$ cat src/rtl/float_compare_vec_pkg.sv
// Shared types and helpers for the vector FP32 comparator.
package float_compare_vec_pkg;

  typedef enum logic [2:0] {
    CMP_LT   = 3'd0,
    CMP_LE   = 3'd1,
    CMP_EQ   = 3'd2,
    CMP_GT   = 3'd3,
    CMP_GE   = 3'd4,
    CMP_MIN  = 3'd5,
    CMP_MAX  = 3'd6,
    CMP_RSVD = 3'd7
  } cmp_mode_t;

  localparam logic [7:0] FP32_EXP_ALL_ONES = 8'hFF;
  localparam int         FP32_QNAN_BIT     = 22;

  // Maps an FP32 pattern onto an unsigned key whose integer order matches
  // the numeric order (negatives inverted, positives lifted above them).
  function automatic logic [31:0] fp32_order_key(input logic [31:0] x);
    return x[31] ? ~x : (x | 32'h8000_0000);
  endfunction

endpackage

$ cat src/rtl/float_compare_vec_if.sv
// Operand/result stream bundle for float_compare_vec.
// Carries q_unord only when FLOAT_CMP_UNORDERED_FLAG_EN is defined.
interface float_compare_vec_if #(
  parameter int NUM_LANES = 8
);

  logic [32*NUM_LANES-1:0] in1;
  logic [32*NUM_LANES-1:0] in2;
  logic [2:0]              mode;
  logic                    in_valid;
  logic                    in_ready;
  logic [NUM_LANES-1:0]    q;
  logic [32*NUM_LANES-1:0] q_data;
  logic                    q_valid;
  logic                    q_ready;
`ifdef FLOAT_CMP_UNORDERED_FLAG_EN
  logic [NUM_LANES-1:0]    q_unord;
`endif

  modport master (
`ifdef FLOAT_CMP_UNORDERED_FLAG_EN
    input  q_unord,
`endif
    output in1, in2, mode, in_valid, q_ready,
    input  in_ready, q, q_data, q_valid
  );

  modport slave (
`ifdef FLOAT_CMP_UNORDERED_FLAG_EN
    output q_unord,
`endif
    input  in1, in2, mode, in_valid, q_ready,
    output in_ready, q, q_data, q_valid
  );

endinterface

$ cat src/rtl/float_compare_lane.sv
// Combinational single-lane FP32 compare/select (predicates, MIN, MAX).
// The unord port exists only when FLOAT_CMP_UNORDERED_FLAG_EN is defined.
module float_compare_lane
  import float_compare_vec_pkg::*;
(
  input  logic [31:0] a,
  input  logic [31:0] b,
  input  cmp_mode_t   mode,
  output logic        q,
  output logic [31:0] data
`ifdef FLOAT_CMP_UNORDERED_FLAG_EN
  ,
  output logic        unord
`endif
);

  logic        nan_a, nan_b, unord_w, both_zero, eq, lt, sel_a;
  logic [31:0] key_a, key_b;

  assign nan_a     = (a[30:23] == FP32_EXP_ALL_ONES) && (a[22:0] != 23'd0);
  assign nan_b     = (b[30:23] == FP32_EXP_ALL_ONES) && (b[22:0] != 23'd0);
  assign unord_w   = nan_a || nan_b;
  assign key_a     = fp32_order_key(a);
  assign key_b     = fp32_order_key(b);
  // +0 and -0 map to different keys, so they are equalised explicitly.
  assign both_zero = (a[30:0] == 31'd0) && (b[30:0] == 31'd0);
  assign eq        = both_zero || (key_a == key_b);
  assign lt        = !both_zero && (key_a < key_b);

`ifdef FLOAT_CMP_UNORDERED_FLAG_EN
  assign unord = unord_w;
`endif

  always_comb begin
    q     = 1'b0;
    data  = a;
    sel_a = 1'b1;
    case (mode)
      CMP_LE: q = !unord_w && (lt || eq);
      CMP_EQ: q = !unord_w && eq;
      CMP_GT: q = !unord_w && !lt && !eq;
      CMP_GE: q = !unord_w && !lt;
      CMP_MIN, CMP_MAX: begin
        if (nan_a && nan_b)      sel_a = 1'b1;
        else if (nan_a)          sel_a = 1'b0;
        else if (nan_b)          sel_a = 1'b1;
        else if (mode == CMP_MIN) sel_a = lt || eq;
        else                     sel_a = !lt;
        q    = sel_a;
        data = sel_a ? a : b;
        if (nan_a && nan_b) data[FP32_QNAN_BIT] = 1'b1;
      end
      default: q = !unord_w && lt;
    endcase
  end

endmodule

$ cat src/rtl/float_compare_vec.sv
// Pipelined NUM_LANES-wide FP32 comparator with AXI-style backpressure.
// Optional unordered flag output: define FLOAT_CMP_UNORDERED_FLAG_EN.
module float_compare_vec
  import float_compare_vec_pkg::*;
#(
  parameter int NUM_LANES = 8,
  parameter int LATENCY   = 2
) (
  input logic              clk,
  input logic              reset,
  float_compare_vec_if.slave bus
);

  logic                    advance;
  logic [NUM_LANES-1:0]    lane_q;
  logic [32*NUM_LANES-1:0] lane_data;

  logic [LATENCY-1:0]      vld_q, vld_d;
  logic [NUM_LANES-1:0]    q_q    [LATENCY];
  logic [NUM_LANES-1:0]    q_d    [LATENCY];
  logic [32*NUM_LANES-1:0] data_q [LATENCY];
  logic [32*NUM_LANES-1:0] data_d [LATENCY];
`ifdef FLOAT_CMP_UNORDERED_FLAG_EN
  logic [NUM_LANES-1:0]    lane_unord;
  logic [NUM_LANES-1:0]    unord_q [LATENCY];
  logic [NUM_LANES-1:0]    unord_d [LATENCY];
`endif

  // The whole pipe moves or holds as one; a full output stage only moves
  // when downstream accepts.
  assign advance      = bus.q_ready || !vld_q[LATENCY-1];
  assign bus.in_ready = advance;
  assign bus.q_valid  = vld_q[LATENCY-1];
  assign bus.q        = q_q[LATENCY-1];
  assign bus.q_data   = data_q[LATENCY-1];
`ifdef FLOAT_CMP_UNORDERED_FLAG_EN
  assign bus.q_unord  = unord_q[LATENCY-1];
`endif

  for (genvar i = 0; i < NUM_LANES; i++) begin : g_lane
    float_compare_lane u_lane (
      .a    (bus.in1[32*i +: 32]),
      .b    (bus.in2[32*i +: 32]),
      .mode (cmp_mode_t'(bus.mode)),
      .q    (lane_q[i]),
      .data (lane_data[32*i +: 32])
`ifdef FLOAT_CMP_UNORDERED_FLAG_EN
      ,
      .unord(lane_unord[i])
`endif
    );
  end

  always_comb begin
    vld_d  = vld_q;
    q_d    = q_q;
    data_d = data_q;
`ifdef FLOAT_CMP_UNORDERED_FLAG_EN
    unord_d = unord_q;
`endif
    if (advance) begin
      // Stage 0: capture compare results
      vld_d[0]  = bus.in_valid;
      q_d[0]    = lane_q;
      data_d[0] = lane_data;
`ifdef FLOAT_CMP_UNORDERED_FLAG_EN
      unord_d[0] = lane_unord;
`endif
      // Stages 1..LATENCY-1: pure delay
      for (int i = 1; i < LATENCY; i++) begin
        vld_d[i]  = vld_q[i-1];
        q_d[i]    = q_q[i-1];
        data_d[i] = data_q[i-1];
`ifdef FLOAT_CMP_UNORDERED_FLAG_EN
        unord_d[i] = unord_q[i-1];
`endif
      end
    end
  end

  always_ff @(posedge clk or negedge reset) begin
    if (!reset) begin
      vld_q <= '0;
      for (int i = 0; i < LATENCY; i++) begin
        q_q[i]    <= '0;
        data_q[i] <= '0;
`ifdef FLOAT_CMP_UNORDERED_FLAG_EN
        unord_q[i] <= '0;
`endif
      end
    end else begin
      vld_q  <= vld_d;
      q_q    <= q_d;
      data_q <= data_d;
`ifdef FLOAT_CMP_UNORDERED_FLAG_EN
      unord_q <= unord_d;
`endif
    end
  end

endmodule

$ cat src/flat_wrapper.sv
// flat-port wrapper written by rule: the top's interface ports become plain ports
module float_compare_vec_flat import float_compare_vec_pkg::*;
#(
  parameter int NUM_LANES = 8,
  parameter int LATENCY   = 2
)
  (clk, reset, bus_in1, bus_in2, bus_mode, bus_in_valid, bus_q_ready, bus_in_ready, bus_q, bus_q_data, bus_q_valid);
  float_compare_vec_if #(.NUM_LANES(NUM_LANES)) bus_i ();
  input logic clk;
  input logic reset;
  input wire logic [$bits(bus_i.in1)-1:0] bus_in1;
  input wire logic [$bits(bus_i.in2)-1:0] bus_in2;
  input wire logic [$bits(bus_i.mode)-1:0] bus_mode;
  input wire logic [$bits(bus_i.in_valid)-1:0] bus_in_valid;
  input wire logic [$bits(bus_i.q_ready)-1:0] bus_q_ready;
  output wire logic [$bits(bus_i.in_ready)-1:0] bus_in_ready;
  output wire logic [$bits(bus_i.q)-1:0] bus_q;
  output wire logic [$bits(bus_i.q_data)-1:0] bus_q_data;
  output wire logic [$bits(bus_i.q_valid)-1:0] bus_q_valid;
  assign bus_i.in1 = bus_in1;
  assign bus_i.in2 = bus_in2;
  assign bus_i.mode = bus_mode;
  assign bus_i.in_valid = bus_in_valid;
  assign bus_i.q_ready = bus_q_ready;
  assign bus_in_ready = bus_i.in_ready;
  assign bus_q = bus_i.q;
  assign bus_q_data = bus_i.q_data;
  assign bus_q_valid = bus_i.q_valid;
  float_compare_vec #(.NUM_LANES(NUM_LANES), .LATENCY(LATENCY)) u_core (.clk(clk), .reset(reset), .bus(bus_i));
endmodule
$ cat config.mk
export PLATFORM = ihp-sg13g2
export DESIGN_NAME = float_compare_vec_flat
export DESIGN_NICKNAME = d
export VERILOG_FILES = /design/src/rtl/float_compare_vec_pkg.sv /design/src/rtl/float_compare_vec_if.sv /design/src/rtl/float_compare_lane.sv /design/src/rtl/float_compare_vec.sv /design/src/flat_wrapper.sv
export SDC_FILE = /design/constraint.sdc
export NUM_CORES = 2
export LEC_CHECK = 0
export ABC_AREA = 1
export BUFFER_PORTS_ARGS = -buffer_cell sg13g2_buf_2
export CORE_ASPECT_RATIO = 0.7
export CORE_MARGIN = 20
export CORE_UTILIZATION = 40
export CTS_BUF_LIST = sg13g2_buf_16
export DETAILED_ROUTE_END_ITERATION = 8
export PLACE_DENSITY = 0.58
export SLEW_MARGIN = 15
export SYNTH_ARGS = -nofsm -noshare
export SYNTH_HDL_FRONTEND = slang
export SYNTH_HIERARCHICAL = 1
export SYNTH_SLANG_ARGS = --single-unit
$ cat constraint.sdc
create_clock -name clk -period 2.7 [get_ports clk]
set_input_delay 0.54 -clock clk [delete_from_list [all_inputs] [get_ports clk]]
set_output_delay 0.54 -clock clk [all_outputs]
set_load 0.005 [all_outputs]
==> metrics.cfg <==
[status]
status = finished with violations
violations = fanout limit

[final_layout]
fill_cells = 12490
drive_above_1_share_pct = 34.61
syn2layout_area_growth_pct = 8.660
instances_no_fill = 6666
antennaDiodeCount = 0
fin_area_um2 = 88130
final_nets = 7173

[logic_synthesis]
synth_top_area_share_pct = 32.01
syn_nets = 6204
synth_top_cells_by_area = dfrbpq_1 32%, nand2_2 15%, buf_16 8.5%
synth_area_um2 = 81100
synthTopCellsByCount = 1147 x nand2_2, 649 x nand3_1, 572 x nand2_1
synth_ff_type = dfrbpq_1
synth-seq-cells = 530
synth.most_common_cell = nand2_2
synth_cell_types = 34
syn_inst = 5685
yosys.area.top_type = dfrbpq_1
avgSynthCellArea_um2 = 14.27
synth_warnings = 12
yosysSeqAreaShare_pct = 32.01

[worst_setup_path]
crit_arrival_ns = 2.73
rr_worst_depth = 8
critPathTopFamily = buffers and inverters
crit_cells = 22
path_class = in -> reg
crit_top_cell = nand2_2
path_cells = buf_2, buf_1, xor2_1, o21ai_1, nor2_1, nor2b_1, inv_1, nor2_2, nand2b_2, inv_2, nand2_2, nand2_2, nand2_2, nand3_1, nand3_1, buf_8, buf_16, buf_1, buf_1, o21ai_1, nand2_2, nand2_1
critPathLaunchType = input port
max_stage_delay_ns = 0.19
path_buf_inv = 8
endpoint_kind = flip-flop
cp.required_ns = 2.93
cp_max_fo = 8
crit_path_top_delay_cell = buf_1

[pwr]
p_per_area_nw_per_um2 = 305.8
ir_drop_uv = 17150
p_leak_nw = 7459

[clock_network]
cts_root_buffer = buf_16
htreeDepth = 4
cts_setup_buffers = 0
clkLatencyLatePin_ns = 0.35
cts.sinks = 530
numCtsBuffers = 84
ctsHoldBuffers = 0
clk_pin_slew_ns = 0.03
cts-resized-gates = 0
cts_tree = built
clk_path_buf_depth = 3

[placement]
dp_hpwl_um = 165100
place_area_um2 = 83680
gp_congestion = 0.5885
dp_cells = 6568
port_buffers = 784

[timing]
fin_skew_ns = 0.01247
rsz0062_at_grt = false
fin_crit_sh_pct = 92.85
setup_violations = 0
period_needed_ns = 2.507
fmax_mhz = 398.9
tightest_slew_ns = 0.3089
slew_headroom_pct = 87.68
fin_tns_setup_ns = 0
slew_violations = 0
drv_fanout = 1
fin_worst_hold_slack_ns = 0.2817
hold_viol = 0

[global_routing]
grt.metal2_usage_pct = 23.21
grtUsagemetal4_pct = 0.2324
overflow = 0
antenna_found_initial = 1
grt_usage_pct = 10.15
busiest_layer = Metal2
grt_start_max_net_pins = 17
grt_pass1_wl_um = 288800
grt_pass1_vias = 40370
use_metal3_pct = 17.68

[floorplan]
die_h_um = 416.7
die_area_um2 = 241000
io_pins = 785
row_count = 98
core_area_um2 = 199100
nWellTaps = 0
initial_core_util_pct = 40.73
fp.dieW_um = 578.2

[route]
wirelength_um = 196200
firstDrtPassIters = 5
drt_iter0_markers = 1931
ant_nets = 0
drcViolationCount = 0
vias_per_cell = 5.808
wl_per_cell_um = 29.43
vias = 38720

[worst_hold_path]
hold_path_class = reg -> reg
hold_depth = 2

[flow_run]
drv_cap = 0

sequential cells by signal, summed over array words and instances (netlist names):
| signal | cells |
|---|---|
| u_core/data_q | 256 |
| u_core/bus.q | 8 |
| u_core/q_q | 8 |
| u_core/bus.q_data | 256 |
| u_core/vld_q | 2 |
layout make-up:
type | count | area, um^2 | area share [%]
Clock buffer | 98 | 4445 | 5.044
Inverter | 380 | 2088 | 2.370
Multi-Input combinational cell | 4214 | 42370 | 48.08
Sequential cell | 530 | 25960 | 29.46
Timing Repair Buffer | 1444 | 13260 | 15.05
report_power, final:
part	internal (W)	switching, W
combinational	0.00250	0.00331
sequential	0.0125	0.000752
clock	0.00526	0.00262
total	0.0203	0.00668
final timing paths:
kind,start,endpoint,slack (ns)
max,bus_in2[255],u_core/data_q[495],0.19
min,u_core/data_q[409],u_core/bus.q_data[153],0.28
max reg2reg,u_core/vld_q[1],u_core/data_q[334],0.95
min reg2reg,u_core/data_q[409],u_core/bus.q_data[153],0.28
max in group asynchronous,reset,u_core/bus.q_data[164],1.36
min in group asynchronous,reset,u_core/q_q[15],0.69
metal layers:
layer | vias up | part of all wire [%] | wire length, um
Metal1 | 20280 | - | -
Metal4 | 6 | 2.4 | 4732
Metal2 | 17760 | 50 | 98960
Metal5 | - | 0.018 | 36
Metal3 | 671 | 47 | 92450
cells by family after synthesis:
group / share of synthesized area [%]
simple gates: 37.40
buf+inv: 15.75
xor+xnor: 9.539
flops: 32.01
compound gates: 5.302
worst min-delay path, delay by kind of cell, from the launching register on:
| family | cells | cell delay, ns |
|---|---|---|
| DFF | 1 | 0.18 |
| and+or+nand+nor | 2 | 0.07 |
cell usage in the layout, fill, tap and decap left out, drive strengths merged:
| cell | netlist | layout |
|---|---|---|
| and3 | 2 | 2 |
| nor2 | 428 | 428 |
| nand2 | 1719 | 1719 |
| xor2 | 242 | 242 |
| nand4 | 84 | 84 |
| nand2b | 64 | 64 |
| o21ai | 341 | 341 |
| a22oi | 41 | 41 |
| nand3b | 17 | 17 |
| or2 | 53 | 53 |
| nor4 | 70 | 70 |
| buf | 561 | 1542 |
| xnor2 | 291 | 291 |
| dfrbpq | 530 | 530 |
| inv | 380 | 380 |
| nor2b | 44 | 44 |
| nand3 | 649 | 649 |
| a21oi | 64 | 64 |
| nor3 | 72 | 72 |
| a21o | 1 | 1 |
| and2 | 32 | 32 |
per-stage QoR:
| step | util [%] | setup WS, ns | power, W |
|---|---|---|---|
| CTS | 44.25 | 0.2563 | 0.02710 |
| finish | 44.25 | 0.1930 | 0.02695 |
| floorplan | - | 0.5926 | 0.01750 |
| detailed placement | 42.02 | -0.1586 | 0.01915 |
| global placement | 42.00 | 0.1005 | 0.01908 |
| global route | 44.25 | 0.1012 | 0.02810 |
(Power assumes the default switching activity.)
